==> src/rtl/hazard_stall_if.sv <==
// Pipeline-side view of the stall controller: D-stage operand usage, E/M
// destination timing, MDU issue, and the resulting enables and statistics.
interface hazard_stall_if #(
  parameter int REG_AW = 5,
  parameter int T_W    = 2,
  parameter int CNT_W  = 32
);
  logic [REG_AW-1:0] d_rs_addr;
  logic              d_rs_use;
  logic [T_W-1:0]    d_rs_tuse;
  logic [REG_AW-1:0] d_rt_addr;
  logic              d_rt_use;
  logic [T_W-1:0]    d_rt_tuse;
  logic              d_is_mdu;
  logic [REG_AW-1:0] e_wa;
  logic [T_W-1:0]    e_tnew;
  logic [REG_AW-1:0] m_wa;
  logic [T_W-1:0]    m_tnew;
  logic              e_mdu_start;
  logic              e_mdu_is_div;
  logic              pc_en;
  logic              d_en;
  logic              e_clr;
  logic              mdu_busy;
  logic [CNT_W-1:0]  stall_cnt;
  logic [CNT_W-1:0]  mdu_stall_cnt;

  modport master (
    output d_rs_addr, d_rs_use, d_rs_tuse,
    output d_rt_addr, d_rt_use, d_rt_tuse,
    output d_is_mdu, e_wa, e_tnew, m_wa, m_tnew,
    output e_mdu_start, e_mdu_is_div,
    input  pc_en, d_en, e_clr, mdu_busy, stall_cnt, mdu_stall_cnt
  );

  modport slave (
    input  d_rs_addr, d_rs_use, d_rs_tuse,
    input  d_rt_addr, d_rt_use, d_rt_tuse,
    input  d_is_mdu, e_wa, e_tnew, m_wa, m_tnew,
    input  e_mdu_start, e_mdu_is_div,
    output pc_en, d_en, e_clr, mdu_busy, stall_cnt, mdu_stall_cnt
  );
endinterface

==> src/rtl/hazard_stall_unit.sv <==
// Tuse/Tnew stall controller for the 5-stage pipeline with an internal
// multiply/divide busy timer and saturating stall statistics.
module hazard_stall_unit #(
  parameter int REG_AW   = 5,
  parameter int T_W      = 2,
  parameter int MULT_LAT = 5,
  parameter int DIV_LAT  = 10,
  parameter int CNT_W    = 32
) (
  input  logic         clk,
  input  logic         reset,
  hazard_stall_if.slave hz
);

  localparam int MAX_LAT = (MULT_LAT > DIV_LAT) ? MULT_LAT : DIV_LAT;
  localparam int TMR_W   = $clog2(MAX_LAT + 1);

  localparam logic [TMR_W-1:0]  TMR_ZERO  = {TMR_W{1'b0}};
  localparam logic [TMR_W-1:0]  TMR_ONE   = TMR_W'(1);
  localparam logic [TMR_W-1:0]  MULT_LOAD = TMR_W'(MULT_LAT);
  localparam logic [TMR_W-1:0]  DIV_LOAD  = TMR_W'(DIV_LAT);
  localparam logic [CNT_W-1:0]  CNT_ZERO  = {CNT_W{1'b0}};
  localparam logic [CNT_W-1:0]  CNT_ONE   = CNT_W'(1);
  localparam logic [CNT_W-1:0]  CNT_MAX   = {CNT_W{1'b1}};
  localparam logic [REG_AW-1:0] REG_ZERO  = {REG_AW{1'b0}};

  // A result is still in flight when the consumer needs it sooner than the producer delivers it.
  function automatic logic operand_hazard(
    input logic              src_use,
    input logic [REG_AW-1:0] src_addr,
    input logic [T_W-1:0]    src_tuse,
    input logic [REG_AW-1:0] dst_addr,
    input logic [T_W-1:0]    dst_tnew
  );
    return src_use & (src_addr == dst_addr) & (dst_addr != REG_ZERO) & (src_tuse < dst_tnew);
  endfunction

  logic             stall_data_s;
  logic             stall_mdu_s;
  logic             stall_s;
  logic [TMR_W-1:0] timer_d, timer_q;
  logic             mdu_busy_d, mdu_busy_q;
  logic [CNT_W-1:0] stall_cnt_d, stall_cnt_q;
  logic [CNT_W-1:0] mdu_stall_cnt_d, mdu_stall_cnt_q;

  // Hazard detection across both source operands and the E/M producers.
  always_comb begin
    stall_data_s = operand_hazard(hz.d_rs_use, hz.d_rs_addr, hz.d_rs_tuse, hz.e_wa, hz.e_tnew)
                 | operand_hazard(hz.d_rs_use, hz.d_rs_addr, hz.d_rs_tuse, hz.m_wa, hz.m_tnew)
                 | operand_hazard(hz.d_rt_use, hz.d_rt_addr, hz.d_rt_tuse, hz.e_wa, hz.e_tnew)
                 | operand_hazard(hz.d_rt_use, hz.d_rt_addr, hz.d_rt_tuse, hz.m_wa, hz.m_tnew);
    stall_mdu_s  = hz.d_is_mdu & (hz.e_mdu_start | mdu_busy_q);
    stall_s      = stall_data_s | stall_mdu_s;
  end

  // Pipeline enables; reset forces the free-running state regardless of hazards.
  always_comb begin
    hz.pc_en = 1'b1;
    hz.d_en  = 1'b1;
    hz.e_clr = 1'b0;
    if (reset) begin
      hz.pc_en = 1'b1;
      hz.d_en  = 1'b1;
      hz.e_clr = 1'b0;
    end else if (stall_s) begin
      hz.pc_en = 1'b0;
      hz.d_en  = 1'b0;
      hz.e_clr = 1'b1;
    end else begin
      hz.pc_en = 1'b1;
      hz.d_en  = 1'b1;
      hz.e_clr = 1'b0;
    end
  end

  // MDU timer: a new start always reloads, even over an operation still running.
  always_comb begin
    timer_d = timer_q;
    if (hz.e_mdu_start) begin
      if (hz.e_mdu_is_div) begin
        timer_d = DIV_LOAD;
      end else begin
        timer_d = MULT_LOAD;
      end
    end else if (timer_q != TMR_ZERO) begin
      timer_d = timer_q - TMR_ONE;
    end else begin
      timer_d = timer_q;
    end
    mdu_busy_d = (timer_d != TMR_ZERO);
  end

  // Saturating statistics; MDU-only stalls exclude cycles a data hazard would have stalled anyway.
  always_comb begin
    stall_cnt_d     = stall_cnt_q;
    mdu_stall_cnt_d = mdu_stall_cnt_q;
    if (stall_s && (stall_cnt_q != CNT_MAX)) begin
      stall_cnt_d = stall_cnt_q + CNT_ONE;
    end else begin
      stall_cnt_d = stall_cnt_q;
    end
    if (stall_mdu_s && !stall_data_s && (mdu_stall_cnt_q != CNT_MAX)) begin
      mdu_stall_cnt_d = mdu_stall_cnt_q + CNT_ONE;
    end else begin
      mdu_stall_cnt_d = mdu_stall_cnt_q;
    end
  end

  // State registers with asynchronous clear.
  always_ff @(posedge clk or posedge reset) begin
    if (reset) begin
      timer_q         <= TMR_ZERO;
      mdu_busy_q      <= 1'b0;
      stall_cnt_q     <= CNT_ZERO;
      mdu_stall_cnt_q <= CNT_ZERO;
    end else begin
      timer_q         <= timer_d;
      mdu_busy_q      <= mdu_busy_d;
      stall_cnt_q     <= stall_cnt_d;
      mdu_stall_cnt_q <= mdu_stall_cnt_d;
    end
  end

  assign hz.mdu_busy      = mdu_busy_q;
  assign hz.stall_cnt     = stall_cnt_q;
  assign hz.mdu_stall_cnt = mdu_stall_cnt_q;

endmodule

==> src/flat_wrapper.sv <==
// flat-port wrapper written by rule: the top's interface ports become plain ports
module hazard_stall_unit_flat 
#(
  parameter int REG_AW   = 5,
  parameter int T_W      = 2,
  parameter int MULT_LAT = 5,
  parameter int DIV_LAT  = 10,
  parameter int CNT_W    = 32
)
  (clk, reset, hz_d_rs_addr, hz_d_rs_use, hz_d_rs_tuse, hz_d_rt_addr, hz_d_rt_use, hz_d_rt_tuse, hz_d_is_mdu, hz_e_wa, hz_e_tnew, hz_m_wa, hz_m_tnew, hz_e_mdu_start, hz_e_mdu_is_div, hz_pc_en, hz_d_en, hz_e_clr, hz_mdu_busy, hz_stall_cnt, hz_mdu_stall_cnt);
  hazard_stall_if #(.REG_AW(REG_AW), .T_W(T_W), .CNT_W(CNT_W)) hz_i ();
  input  logic clk;
  input  logic reset;
  input wire logic [$bits(hz_i.d_rs_addr)-1:0] hz_d_rs_addr;
  input wire logic [$bits(hz_i.d_rs_use)-1:0] hz_d_rs_use;
  input wire logic [$bits(hz_i.d_rs_tuse)-1:0] hz_d_rs_tuse;
  input wire logic [$bits(hz_i.d_rt_addr)-1:0] hz_d_rt_addr;
  input wire logic [$bits(hz_i.d_rt_use)-1:0] hz_d_rt_use;
  input wire logic [$bits(hz_i.d_rt_tuse)-1:0] hz_d_rt_tuse;
  input wire logic [$bits(hz_i.d_is_mdu)-1:0] hz_d_is_mdu;
  input wire logic [$bits(hz_i.e_wa)-1:0] hz_e_wa;
  input wire logic [$bits(hz_i.e_tnew)-1:0] hz_e_tnew;
  input wire logic [$bits(hz_i.m_wa)-1:0] hz_m_wa;
  input wire logic [$bits(hz_i.m_tnew)-1:0] hz_m_tnew;
  input wire logic [$bits(hz_i.e_mdu_start)-1:0] hz_e_mdu_start;
  input wire logic [$bits(hz_i.e_mdu_is_div)-1:0] hz_e_mdu_is_div;
  output wire logic [$bits(hz_i.pc_en)-1:0] hz_pc_en;
  output wire logic [$bits(hz_i.d_en)-1:0] hz_d_en;
  output wire logic [$bits(hz_i.e_clr)-1:0] hz_e_clr;
  output wire logic [$bits(hz_i.mdu_busy)-1:0] hz_mdu_busy;
  output wire logic [$bits(hz_i.stall_cnt)-1:0] hz_stall_cnt;
  output wire logic [$bits(hz_i.mdu_stall_cnt)-1:0] hz_mdu_stall_cnt;
  assign hz_i.d_rs_addr = hz_d_rs_addr;
  assign hz_i.d_rs_use = hz_d_rs_use;
  assign hz_i.d_rs_tuse = hz_d_rs_tuse;
  assign hz_i.d_rt_addr = hz_d_rt_addr;
  assign hz_i.d_rt_use = hz_d_rt_use;
  assign hz_i.d_rt_tuse = hz_d_rt_tuse;
  assign hz_i.d_is_mdu = hz_d_is_mdu;
  assign hz_i.e_wa = hz_e_wa;
  assign hz_i.e_tnew = hz_e_tnew;
  assign hz_i.m_wa = hz_m_wa;
  assign hz_i.m_tnew = hz_m_tnew;
  assign hz_i.e_mdu_start = hz_e_mdu_start;
  assign hz_i.e_mdu_is_div = hz_e_mdu_is_div;
  assign hz_pc_en = hz_i.pc_en;
  assign hz_d_en = hz_i.d_en;
  assign hz_e_clr = hz_i.e_clr;
  assign hz_mdu_busy = hz_i.mdu_busy;
  assign hz_stall_cnt = hz_i.stall_cnt;
  assign hz_mdu_stall_cnt = hz_i.mdu_stall_cnt;
  hazard_stall_unit #(.REG_AW(REG_AW), .T_W(T_W), .MULT_LAT(MULT_LAT), .DIV_LAT(DIV_LAT), .CNT_W(CNT_W)) u_core (.clk(clk), .reset(reset), .hz(hz_i));
endmodule
==> config.mk <==
export PLATFORM = asap7
export DESIGN_NAME = hazard_stall_unit_flat
export DESIGN_NICKNAME = d
export VERILOG_FILES = /design/src/rtl/hazard_stall_if.sv /design/src/rtl/hazard_stall_unit.sv /design/src/flat_wrapper.sv
export SDC_FILE = /design/constraint.sdc
export NUM_CORES = 1
export LEC_CHECK = 0
export BUFFER_PORTS_ARGS = -buffer_cell BUFx2_ASAP7_75t_R
export CAP_MARGIN = 20
export CORE_AREA = 1 1 12 12.2
export CORNER = TC
export DETAILED_ROUTE_END_ITERATION = 8
export DIE_AREA = 0 0 13 13.2
export PLACE_DENSITY = 0.74
export RECOVER_POWER = 50
export SYNTH_ARGS = -nofsm -noshare
export SYNTH_HDL_FRONTEND = slang
export SYNTH_SLANG_ARGS = --single-unit
==> constraint.sdc <==
# times in ps, capacitances in fF
create_clock -name clk -period 560 [get_ports clk]
set_clock_uncertainty 20 [all_clocks]
set_input_delay 56 -clock clk [delete_from_list [all_inputs] [get_ports clk]]
set_output_delay 56 -clock clk [all_outputs]
set_load 1 [all_outputs]
==> results of run 1 <==
-- sequential cells by signal, summed over array words and instances, names as in the netlist --
| name | flops |
|---|---|
| u_core.hz.mdu_busy | 1 |
| u_core.hz.mdu_stall_cnt | 32 |
| u_core.hz.stall_cnt | 32 |
| u_core.timer_q | 4 |
-- metrics by stage --
stage / power, mW / hold WS (ps) / cell area, sq um / std cells / setup WS [ps]
after floorplan: 0.251 / 32.5 / 61.6 / 460 / 144
after global placement: 0.287 / 42.2 / 70.8 / 637 / 110
after detailed placement: 0.289 / 43.5 / 70.8 / 637 / 104
after CTS: 0.404 / 3.16 / 73.0 / 655 / 103
after global routing: 0.415 / 0.704 / 72.9 / 655 / 87.6
final: 0.402 / 3.91 / 72.9 / 655 / 101
-- critical path, stage by stage, from the launching register on --
cell	delay [ps]
DFFASRHQNx1	81
OR5x1	66
OR4x1	57
OR5x1	60
NOR3x1	16
OR4x2	68
OR5x1	48
XNOR2x2	24
-- path summary, 6_finish.rpt --
path                                             start                          end  slack [ps]
min in group asynchronous                        reset  u_core.hz.mdu_stall_cnt[23]          71
hold reg to reg            u_core.hz.mdu_stall_cnt[15]  u_core.hz.mdu_stall_cnt[15]          43
hold / removal                          hz_e_mdu_start            u_core.timer_q[1]           4
max in group asynchronous                        reset   u_core.hz.mdu_stall_cnt[5]         392
setup reg to reg            u_core.hz.mdu_stall_cnt[1]  u_core.hz.mdu_stall_cnt[28]         101
setup / recovery            u_core.hz.mdu_stall_cnt[1]  u_core.hz.mdu_stall_cnt[28]         101
-- synth_stat cells (3+ instances only) --
master / n
OR5x1: 12
AND2x2: 8
OAI21x1: 7
NAND2x1: 7
OR3x2: 3
OA211x2: 8
DFFASRHQNx1: 69
BUFx2: 5
OR4x1: 30
NOR3x1: 4
OA21x2: 5
AO22x1: 6
NOR2x1: 7
INVx1: 77
AND3x1: 10
AO21x1: 5
OR2x2: 8
AND4x1: 11
XNOR2x1: 12
OR3x1: 29
XNOR2x2: 57
AOI21x1: 3
-- final cells by class --
cell class              instances  area (sq um)  share of cell area
flip-flops and latches         69          26.2               0.359
clock inverters                 1        0.0875             0.00120
tie cells                      69          3.02              0.0414
repair buffers                106          7.74               0.106
multi-input cells             236          28.2               0.387
well taps                      82          2.39              0.0328
clock buffers                  15          1.95              0.0268
inverters                      77          3.37              0.0462
-- cells in the final DEF, fill, tap and decap left out --
cell,netlist,final
NOR3x1,4,4
INVx1,77,77
NAND3x1,1,1
OA21x2,5,5
BUFx8,0,2
BUFx4,0,9
OR3x2,3,3
AO21x1,5,5
AND2x2,8,8
AOI22x1,1,1
BUFx2,5,106
AND3x1,10,10
NOR2x2,1,1
NOR2x1,7,7
TIEHIx1,1,69
OR2x2,8,8
XNOR2x2,57,57
INVx4,0,1
OR4x2,1,1
DFFASRHQNx1,69,69
OA211x2,8,8
OR3x1,29,29
AO22x1,6,6
NAND2x1,7,7
AND4x1,11,11
OR4x1,30,30
XNOR2x1,12,12
AOI21x1,3,3
OAI21x1,7,7
BUFx3,1,1
OR5x1,12,12
BUFx10,0,3
-- kinds of logic after synthesis --
family / after synthesis / synth area share
XOR/XNOR: 69 / 0.192
AND/OR/NAND/NOR: 132 / 0.222
other: 1 / 0.000746
flip-flops: 69 / 0.446
AO/OA/AOI/OAI: 35 / 0.0679
buffers and inverters: 86 / 0.0721
-- per-layer routing --
layer  vias up  global-route usage
M6           0                   0
M1        1575                   -
M3         251               0.149
M4          56              0.0443
M7           -                   0
M2        2296               0.181
M5           0              0.0316
-- report_power, final --
group          internal (mW)  leakage [nW]  switching, mW
registers              0.146          12.1         0.0251
clock network         0.0655          2.64         0.0511
logic                 0.0617          36.1         0.0517
total                  0.274          50.9          0.128
==> summary.txt, run 1 <==
Yosys
  – Synthesized area: 58.6 sq um
  – Synth Area per Inst: 0.150 sq um
  – Cell taking the most area after synthesis: DFFASRHQNx1
  – Seq/Total Area, Yosys: 0.446
  – Area contributors post-synth: DFFASRHQNx1 45%, XNOR2x2 16%, INVx1 5.7%
  – Syn. warnings: 1
  – FF+latch count, synth: 69
  – Cells after Synth: 392
  – Yosys cell types: 30
  – Ys async rst share: 1.00
  – Synth top area share: 0.446
  – Synth Flop Type: DFFASRHQNx1

Detailed routing
  – Top Layer Used: M5
  – Wirelength per Cell: 1.72 um
  – M3 wire len: 532 um
  – M4 wire length: 141 um
  – DRT M2 WL: 408 um
  – Drc violations: 0
  – Drt total wl: 1130 um
  – Via count: 4178
  – DRT antenna net count: 0
  – DR iter-0 viols: 87
  – DR vias/cell: 6.38
  – DRT Pass-1 Iters: 3

Die
  – Die X: 13 um
  – Num rows: 41
  – Boundary Pins: 103
  – Core Region: 121 sq um
  – Die ar.: 172 sq um
  – Starting Density: 0.483
  – Die H: 13.2 um

STA
  – Setup violations, final: 0
  – Max-slew headroom at the worst pin: 0.0550
  – Least-Margin Pin Slew: 302 ps
  – Maximum clock rate: 2180 MHz
  – Slew Limit Fails: 0
  – RSZ-0062 raised after global routing: false
  – TNS Setup: 0 ps
  – Final Hold Fails: 0
  – Fin crit period: 459 ps
  – Final Cycle Share: 0.819

Pwr
  – LEAKAGE: 50.9 nW
  – PD cells: 5510 nW/um^2
  – Worst vdd ir: 0.00331 V

Global route
  – Largest net degree at the start of global routing: 70
  – Gr usage total: 0.0813
  – Vias in the first global route: 3997
  – Total grt overflow: 0
  – First-pass GRT wire length: 1830 um

Setup path
  – Max FO, Critical Path: 32
  – Critical Path AT: 484 ps
  – Critical path type: flip-flop to flip-flop
  – CP Capture Type: flip-flop
  – Worst setup SP type: flip-flop
  – Critical Path RT: 585 ps
  – Worst r2r path cells: 7

Clocking
  – Sink Count: 69
  – Post-CTS Setup Bufs: 0
  – CTS resizes: 0
  – Cts hold-fix bufs: 2
  – Htree depth: 3
  – Clock Latency Late Sink: 63 ps
  – TritonCTS Buffers: 9
  – Worst-path clk slew: 23 ps
  – Root Buffer: BUFx4
  – CTS max path bufs: 2
  – CTS tree: done

Finish
  – Share of cells above drive strength 1: 0.372
  – Filler Cells Inserted: 699
  – Diode count: 0
  – Layout area overhead: 24.4%
  – NumNets Final: 603
  – Fin util: 0.601

Placed design
  – Placer congestion estimate: 0.559
  – Port Buf Inserts: 102
  – Hpwl dp: 875 um

Job
  – MaxCap Viol Count: 0

Run status
  – Run status: completed

Min path
  – Hold Path Depth: 3
  – Worst Hold Class: primary input to flip-flop
(Power assumes the default switching activity.)
==> inputs of run 2 (changes only) <==
clock period = 470 ps   (was 560 ps; I/O delays follow)
==> run 2 against run 1 <==
Compared with the run above: global-route usage grew 0.058 points; register-to-register slack lost 87 ps; worst setup slack lost 87 ps; critical path depth is the same; utilization grew 0.17 points; final area grew 0.28%.
==> summary.txt, run 2 (synthesis gave the netlist of run 1 again) <==
Detailed routing
  – M4 wire length: 139 um (was 141 um)
  – M3 wire len: 529 um (was 532 um)
  – Top Layer Used: M5 (unchanged)
  – DR vias/cell: 6.35 (was 6.38)
  – Via count: 4193 (was 4178)
  – DRT M2 WL: 403 um (was 408 um)
  – DRT Pass-1 Iters: 2 (was 3)
  – DR iter-0 viols: 135 (was 87)
  – DRT antenna net count: 0 (unchanged)
  – Drc violations: 0 (unchanged)
  – Wirelength per Cell: 1.69 um (was 1.72 um)
  – Drt total wl: 1120 um (was 1130 um)

Setup path
  – Crit. Startpoint: u_core.hz.mdu_stall_cnt[4] (was u_core.hz.mdu_stall_cnt[1])
  – Cell family with most CP delay: simple AND/OR/NAND/NOR gates (unchanged)
  – Max FO, Critical Path: 32 (unchanged)
  – Critical Path AT: 482 ps (was 484 ps)
  – CP Capture Type: flip-flop (unchanged)
  – Critical path type: flip-flop to flip-flop (unchanged)
  – Critical Path RT: 496 ps (was 585 ps)
  – CP Cell Sequence: OR5x1 -> OR4x1 -> OR5x1 -> NOR3x1 -> OR4x2 -> OR5x1 -> XNOR2x2 (unchanged)
  – Critical path depth: 7 (unchanged)
  – Worst r2r path cells: 7 (unchanged)
  – Slowest stage cell, crit path: DFFASRHQNx1 (unchanged)
  – CP bufs+invs: 0 (unchanged)
  – R2R Path End: u_core.hz.mdu_stall_cnt[28] (unchanged)
  – Worst path most repeated cell: OR5x1 (unchanged)
  – Reg-to-reg setup timing slack: 14 ps (was 101 ps)
  – Crit-path max cell delay: 73 ps (was 81 ps)
  – R2r startpoint: u_core.hz.mdu_stall_cnt[4] (was u_core.hz.mdu_stall_cnt[1])
  – Worst setup SP type: flip-flop (unchanged)

Placed design
  – Hpwl dp: 865 um (was 875 um)
  – Port Buf Inserts: 102 (unchanged)
  – Placer congestion estimate: 0.556 (was 0.559)
  – DP Area: 71.0 sq um (was 70.8 sq um)

Pwr
  – PD cells: 6440 nW/um^2 (was 5510 nW/um^2)
  – LEAKAGE: 51.0 nW (was 50.9 nW)
  – Worst vdd ir: 0.00310 V (was 0.00331 V)

Job
  – MaxCap Viol Count: 0 (unchanged)

Die
  – Boundary Pins: 103 (unchanged)
  – Die X: 13 um (unchanged)
  – Die ar.: 172 sq um (unchanged)
  – Die H: 13.2 um (unchanged)
  – Starting Density: 0.483 (unchanged)
  – Num rows: 41 (unchanged)
  – Core Region: 121 sq um (unchanged)

STA
  – Fin crit period: 456 ps (was 459 ps)
  – Slew Limit Fails: 0 (unchanged)
  – Max-slew headroom at the worst pin: 0.00867 (was 0.0550)
  – Setup violations, final: 0 (unchanged)
  – Maximum clock rate: 2190 MHz (was 2180 MHz)
  – RSZ-0062 raised after global routing: false (unchanged)
  – Final Hold Fails: 0 (unchanged)
  – TNS Setup: 0 ps (unchanged)
  – Final Cycle Share: 0.971 (was 0.819)
  – Least-Margin Pin Slew: 317 ps (was 302 ps)

Finish
  – Layout area overhead: 24.7% (was 24.4%)
  – Diode count: 0 (unchanged)
  – Most frequent cells in the layout: 107 x BUFx2, 77 x INVx1, 69 x DFFASRHQNx1, 69 x TIEHIx1, 57 x XNOR2x2 (was 106 x BUFx2, 77 x INVx1, 69 x DFFASRHQNx1, 69 x TIEHIx1, 57 x XNOR2x2)
  – Share of cells above drive strength 1: 0.377 (was 0.372)
  – NumNets Final: 608 (was 603)
  – Most common cell after layout, fill and taps aside: BUFx2 (unchanged)
  – Fin area: 73.1 sq um (was 72.9 sq um)
  – Filler Cells Inserted: 657 (was 699)

Global route
  – Total grt overflow: 0 (unchanged)
  – Gr usage total: 0.0818 (was 0.0813)
  – Vias in the first global route: 3987 (was 3997)
  – First-pass GRT wire length: 1850 um (was 1830 um)
  – Largest net degree at the start of global routing: 70 (unchanged)

Clocking
  – Htree depth: 3 (unchanged)
  – CTS max path bufs: 2 (unchanged)
  – Sink Count: 69 (unchanged)
  – CTS resizes: 0 (unchanged)
  – TritonCTS Buffers: 9 (unchanged)
  – Root Buffer: BUFx4 (unchanged)
  – Worst-path clk slew: 23 ps (about the same)
  – CTS tree: done (unchanged)
  – Clock Latency Late Sink: 64 ps (was 63 ps)
  – Post-CTS Setup Bufs: 0 (unchanged)

Min path
  – Worst Hold End: u_core.timer_q[3] (was u_core.timer_q[1])
  – Hold Path Depth: 4 (was 3)
  – Worst Hold Class: primary input to flip-flop (unchanged)
  – Hold_sp: hz_e_mdu_is_div (was hz_e_mdu_start)

Run status
  – Run status: completed (unchanged)
run 2: cell types whose count changed in the layout (fill, tap and decap cells not counted), sizes merged:
cell	previous run	this run
BUF	121	123
INV	78	81
run 2: worst max-delay path by stage:
stage                                              to  slack [ps]
after floorplan            u_core.hz.mdu_stall_cnt[9]          59
after global routing       u_core.hz.mdu_stall_cnt[9]           4
final                     u_core.hz.mdu_stall_cnt[28]          14
after detailed placement   u_core.hz.mdu_stall_cnt[9]          22
after CTS                 u_core.hz.mdu_stall_cnt[28]          19
after global placement     u_core.hz.mdu_stall_cnt[9]          26
run 2: worst register-to-register path: stages (launching register included):
cell and delay [ps]:
DFFASRHQNx1 73, OR5x1 67, OR4x1 57, OR5x1 61, NOR3x1 16, OR4x2 65, OR5x1 56, XNOR2x2 24
run 2: cell type report:
type | count | area [sq um] | area share
tie | 69 | 3.02 | 0.0413
sequential | 69 | 26.2 | 0.358
inverter | 77 | 3.37 | 0.0461
tap | 82 | 2.39 | 0.0327
multi-input combinational | 236 | 28.2 | 0.386
clock inverter | 4 | 0.335 | 0.00459
timing repair buffer | 111 | 8.15 | 0.111
clock buffer | 12 | 1.50 | 0.0205
run 2: what timing repair did:
action / 4_1_cts / 5_1_grt
endpoints found under the setup margin: 0 / 0
hold buffers: 4 / 0
endpoints found under the hold margin: 5 / 0
run 2: routing by layer:
| layer | vias up | track usage |
|---|---|---|
| M1 | 1585 | - |
| M2 | 2290 | 0.183 |
| M3 | 261 | 0.148 |
| M4 | 57 | 0.0399 |
| M5 | 0 | 0.0372 |
| M6 | 0 | 0 |
| M7 | - | 0 |
run 2: report_power, final:
group	internal, mW	leakage (nW)	switching [mW]
clock network	0.0631	2.31	0.0645
logic	0.0772	36.6	0.0652
registers	0.174	12.1	0.0268
run 2: stage by stage:
| stage | util | power (mW) | instances | worst slack, ps | hold WS, ps |
|---|---|---|---|---|---|
| detailed placement | 0.585 | 0.349 | 640 | 22.0 | 43.0 |
| CTS | 0.603 | 0.475 | 660 | 19.0 | 4.89 |
| global placement | 0.585 | 0.346 | 640 | 26.4 | 42.3 |
| floorplan | - | 0.299 | 460 | 59.4 | 23.5 |
| global route | 0.603 | 0.491 | 660 | 4.22 | 3.41 |
| finish | 0.603 | 0.471 | 660 | 13.8 | 7.81 |
==> inputs of run 3 (changes only) <==
ABC_AREA = 1   (was unset)
CORE_AREA = 1 1 13.8 14   (was 1 1 12 12.2)
DIE_AREA = 0 0 14.8 15   (was 0 0 13 13.2)
PLACE_DENSITY = 0.72   (was 0.74)
==> run 3 against run 2 <==
Compared with the run above: worst setup slack improved by 34 ps; final cell count increased by 29%; utilization decreased by 2.6 points; critical endpoint is now u_core.hz.mdu_stall_cnt[30]; largest power group is now combinational cells.
==> summary.txt, run 3 <==
Run status
  – Run status: completed (unchanged)

STA
  – TNS Setup: 0 ps (unchanged)
  – Final Hold Fails: 0 (unchanged)
  – Fin crit period: 422 ps (was 456 ps)
  – Slew Limit Fails: 0 (unchanged)
  – RSZ-0062 raised after global routing: false (unchanged)
  – Maximum clock rate: 2370 MHz (was 2190 MHz)
  – Least-Margin Pin Slew: 315 ps (was 317 ps)
  – Setup violations, final: 0 (unchanged)
  – Final Cycle Share: 0.899 (was 0.971)
  – Max-slew headroom at the worst pin: 0.0164 (was 0.00867)

Yosys
  – Synth top cells by count: 97 x INVx1, 69 x DFFASRHQNx1, 66 x OAI21x1 (was 77 x INVx1, 69 x DFFASRHQNx1, 57 x XNOR2x2)
  – Synth Area per Inst: 0.138 sq um (was 0.150 sq um)
  – Area contributors post-synth: DFFASRHQNx1 33%, XOR2x2 12%, OAI21x1 9.7% (was DFFASRHQNx1 45%, XNOR2x2 16%, INVx1 5.7%)
  – Syn. warnings: 1 (unchanged)
  – Seq/Total Area, Yosys: 0.329 (was 0.446)
  – FF+latch count, synth: 69 (unchanged)
  – Synth Flop Type: DFFASRHQNx1 (unchanged)
  – Cell taking the most area after synthesis: DFFASRHQNx1 (unchanged)
  – Synth top area share: 0.329 (was 0.446)
  – Top-count cell post-synth: INVx1 (unchanged)
  – Cells after Synth: 577 (was 392)
  – Synthesized area: 79.6 sq um (was 58.6 sq um)
  – Yosys cell types: 36 (was 30)
  – Ys async rst share: 1.00 (unchanged)

Die
  – Starting Density: 0.492 (was 0.483)
  – Die H: 15 um (was 13.2 um)
  – Core Region: 162 sq um (was 121 sq um)
  – Boundary Pins: 103 (unchanged)
  – Num rows: 47 (was 41)
  – Die ar.: 222 sq um (was 172 sq um)
  – Die X: 14.8 um (was 13 um)

Min path
  – Hold Path Depth: 3 (was 4)
  – Worst Hold Class: primary input to flip-flop (unchanged)
  – Hold_sp: hz_e_mdu_is_div (unchanged)
  – Worst Hold End: u_core.timer_q[3] (unchanged)

Placed design
  – Placer congestion estimate: 0.568 (was 0.556)
  – Hpwl dp: 1170 um (was 865 um)
  – DP Area: 91.3 sq um (was 71.0 sq um)
  – Port Buf Inserts: 102 (unchanged)

Setup path
  – R2r startpoint: u_core.hz.mdu_stall_cnt[10] (was u_core.hz.mdu_stall_cnt[4])
  – CP Capture Type: flip-flop (unchanged)
  – Critical path type: flip-flop to flip-flop (unchanged)
  – Worst setup SP type: flip-flop (unchanged)
  – Reg-to-reg setup timing slack: 48 ps (was 14 ps)
  – Max FO, Critical Path: 13 (was 32)
  – Critical Path AT: 448 ps (was 482 ps)
  – R2R Path End: u_core.hz.mdu_stall_cnt[30] (was u_core.hz.mdu_stall_cnt[28])
  – Worst r2r path cells: 9 (was 7)
  – Critical Path RT: 496 ps (about the same)

Detailed routing
  – Drt total wl: 1490 um (was 1120 um)
  – DRT antenna net count: 0 (unchanged)
  – Wirelength per Cell: 1.75 um (was 1.69 um)
  – Drc violations: 0 (unchanged)
  – DR iter-0 viols: 79 (was 135)
  – Via count: 5371 (was 4193)
  – DR vias/cell: 6.31 (was 6.35)
  – DRT Pass-1 Iters: 4 (was 2)

Clocking
  – Clock Latency Late Sink: 64 ps (about the same)
  – Htree depth: 3 (unchanged)
  – CTS tree: done (unchanged)
  – CTS max path bufs: 2 (unchanged)
  – Cts hold-fix bufs: 4 (unchanged)
  – CTS resizes: 0 (unchanged)
  – Worst-path clk slew: 24 ps (was 23 ps)
  – Sink Count: 69 (unchanged)
  – Root Buffer: BUFx4 (unchanged)
  – Post-CTS Setup Bufs: 0 (unchanged)
  – TritonCTS Buffers: 9 (unchanged)

Finish
  – NumNets Final: 787 (was 608)
  – Most frequent cells in the layout: 107 x BUFx2, 97 x INVx1, 69 x DFFASRHQNx1, 69 x TIEHIx1, 66 x OAI21x1 (was 107 x BUFx2, 77 x INVx1, 69 x DFFASRHQNx1, 69 x TIEHIx1, 57 x XNOR2x2)
  – Fin area: 93.3 sq um (was 73.1 sq um)
  – Most common cell after layout, fill and taps aside: BUFx2 (unchanged)
  – Diode count: 0 (unchanged)
  – Share of cells above drive strength 1: 0.303 (was 0.377)
  – Layout area overhead: 17.2% (was 24.7%)

Global route
  – Gr usage total: 0.0851 (was 0.0818)
  – Vias in the first global route: 5156 (was 3987)
  – Total grt overflow: 0 (unchanged)
  – Largest net degree at the start of global routing: 70 (unchanged)
  – First-pass GRT wire length: 2450 um (was 1850 um)

Job
  – MaxCap Viol Count: 0 (unchanged)

Pwr
  – PD cells: 8640 nW/um^2 (was 6440 nW/um^2)
  – Worst vdd ir: 0.00219 V (was 0.00310 V)
  – LEAKAGE: 72.6 nW (was 51.0 nW)
run 3: cell types whose count changed in the layout (fill, tap and decap cells not counted), moves of 27 or more:
cell,before,now
OR3x1,29,2
OR4x1,30,2
XOR2x2,0,61
NOR2x1,7,63
NAND3x1,1,39
XNOR2x2,57,12
NAND2x1,7,53
OAI21x1,7,66
run 3: critical path, stage by stage (launching register included):
cell         delay, ps
DFFASRHQNx1         82
NOR2x2              30
NAND3x1             27
NOR2x1              23
NAND3x1             29
NOR3x1              33
INVx2               51
BUFx3               51
NAND3x1             17
XOR2x2              36
run 3: layer usage:
metal | part of all wire | routed length (um) | vias to the layer above | GRT usage
M7 | 0 | 0 | - | 0
M3 | 0.49 | 733 | 240 | 0.167
M4 | 0.084 | 125 | 54 | 0.0265
M6 | 0 | 0 | 0 | 0
M2 | 0.39 | 581 | 2983 | 0.196
M5 | 0.032 | 47 | 0 | 0.0282
M1 | - | - | 2094 | -
run 3: worst max-delay path by stage:
stage / cells past startpoint / endpoint / from
finish: 9 / u_core.hz.mdu_stall_cnt[30] / u_core.hz.mdu_stall_cnt[10]
floorplan: 9 / u_core.hz.mdu_stall_cnt[8] / u_core.hz.mdu_stall_cnt[9]
detailed placement: 9 / u_core.hz.mdu_stall_cnt[30] / u_core.hz.mdu_stall_cnt[10]
global placement: 9 / u_core.hz.mdu_stall_cnt[24] / u_core.hz.mdu_stall_cnt[9]
global route: 9 / u_core.hz.mdu_stall_cnt[30] / u_core.hz.mdu_stall_cnt[7]
CTS: 9 / u_core.hz.mdu_stall_cnt[30] / u_core.hz.mdu_stall_cnt[10]
run 3: cell families after synthesis:
| logic type | Yosys count | synth area share |
|---|---|---|
| buf+inv | 121 | 0.0854 |
| compound gates | 88 | 0.131 |
| fa+ha+maj | 1 | 0.00165 |
| other cells | 1 | 0.000550 |
| flops | 69 | 0.329 |
| simple gates | 224 | 0.306 |
| xor+xnor | 73 | 0.147 |
run 3: layout make-up:
class                      instances  area [sq um]
clock buffer                      11          1.30
inverter                         104          4.68
timing repair buffer             113          8.38
tie                               69          3.02
sequential                        69          26.2
fill                             845          68.5
multi-input combinational        386          46.6
tap                               94          2.74
clock inverter                     5         0.394
run 3: stage by stage:
stage | util | hold slack, ps | cells | worst slack [ps] | power, mW
2_1_floorplan | - | 34.1 | 645 | 119 | 0.599
3_3_place_gp | 0.565 | 41.4 | 831 | 61.1 | 0.685
3_5_place_dp | 0.565 | 41.7 | 831 | 54.7 | 0.691
4_1_cts | 0.577 | 3.75 | 851 | 49.4 | 0.812
5_1_grt | 0.577 | 2.71 | 851 | 34.5 | 0.841
6_report | 0.577 | 5.91 | 851 | 47.5 | 0.806
run 3: power breakdown:
part           total, mW  internal [mW]  switching [mW]
clock network      0.121         0.0549          0.0662
logic              0.406          0.180           0.227
registers          0.279          0.223          0.0560
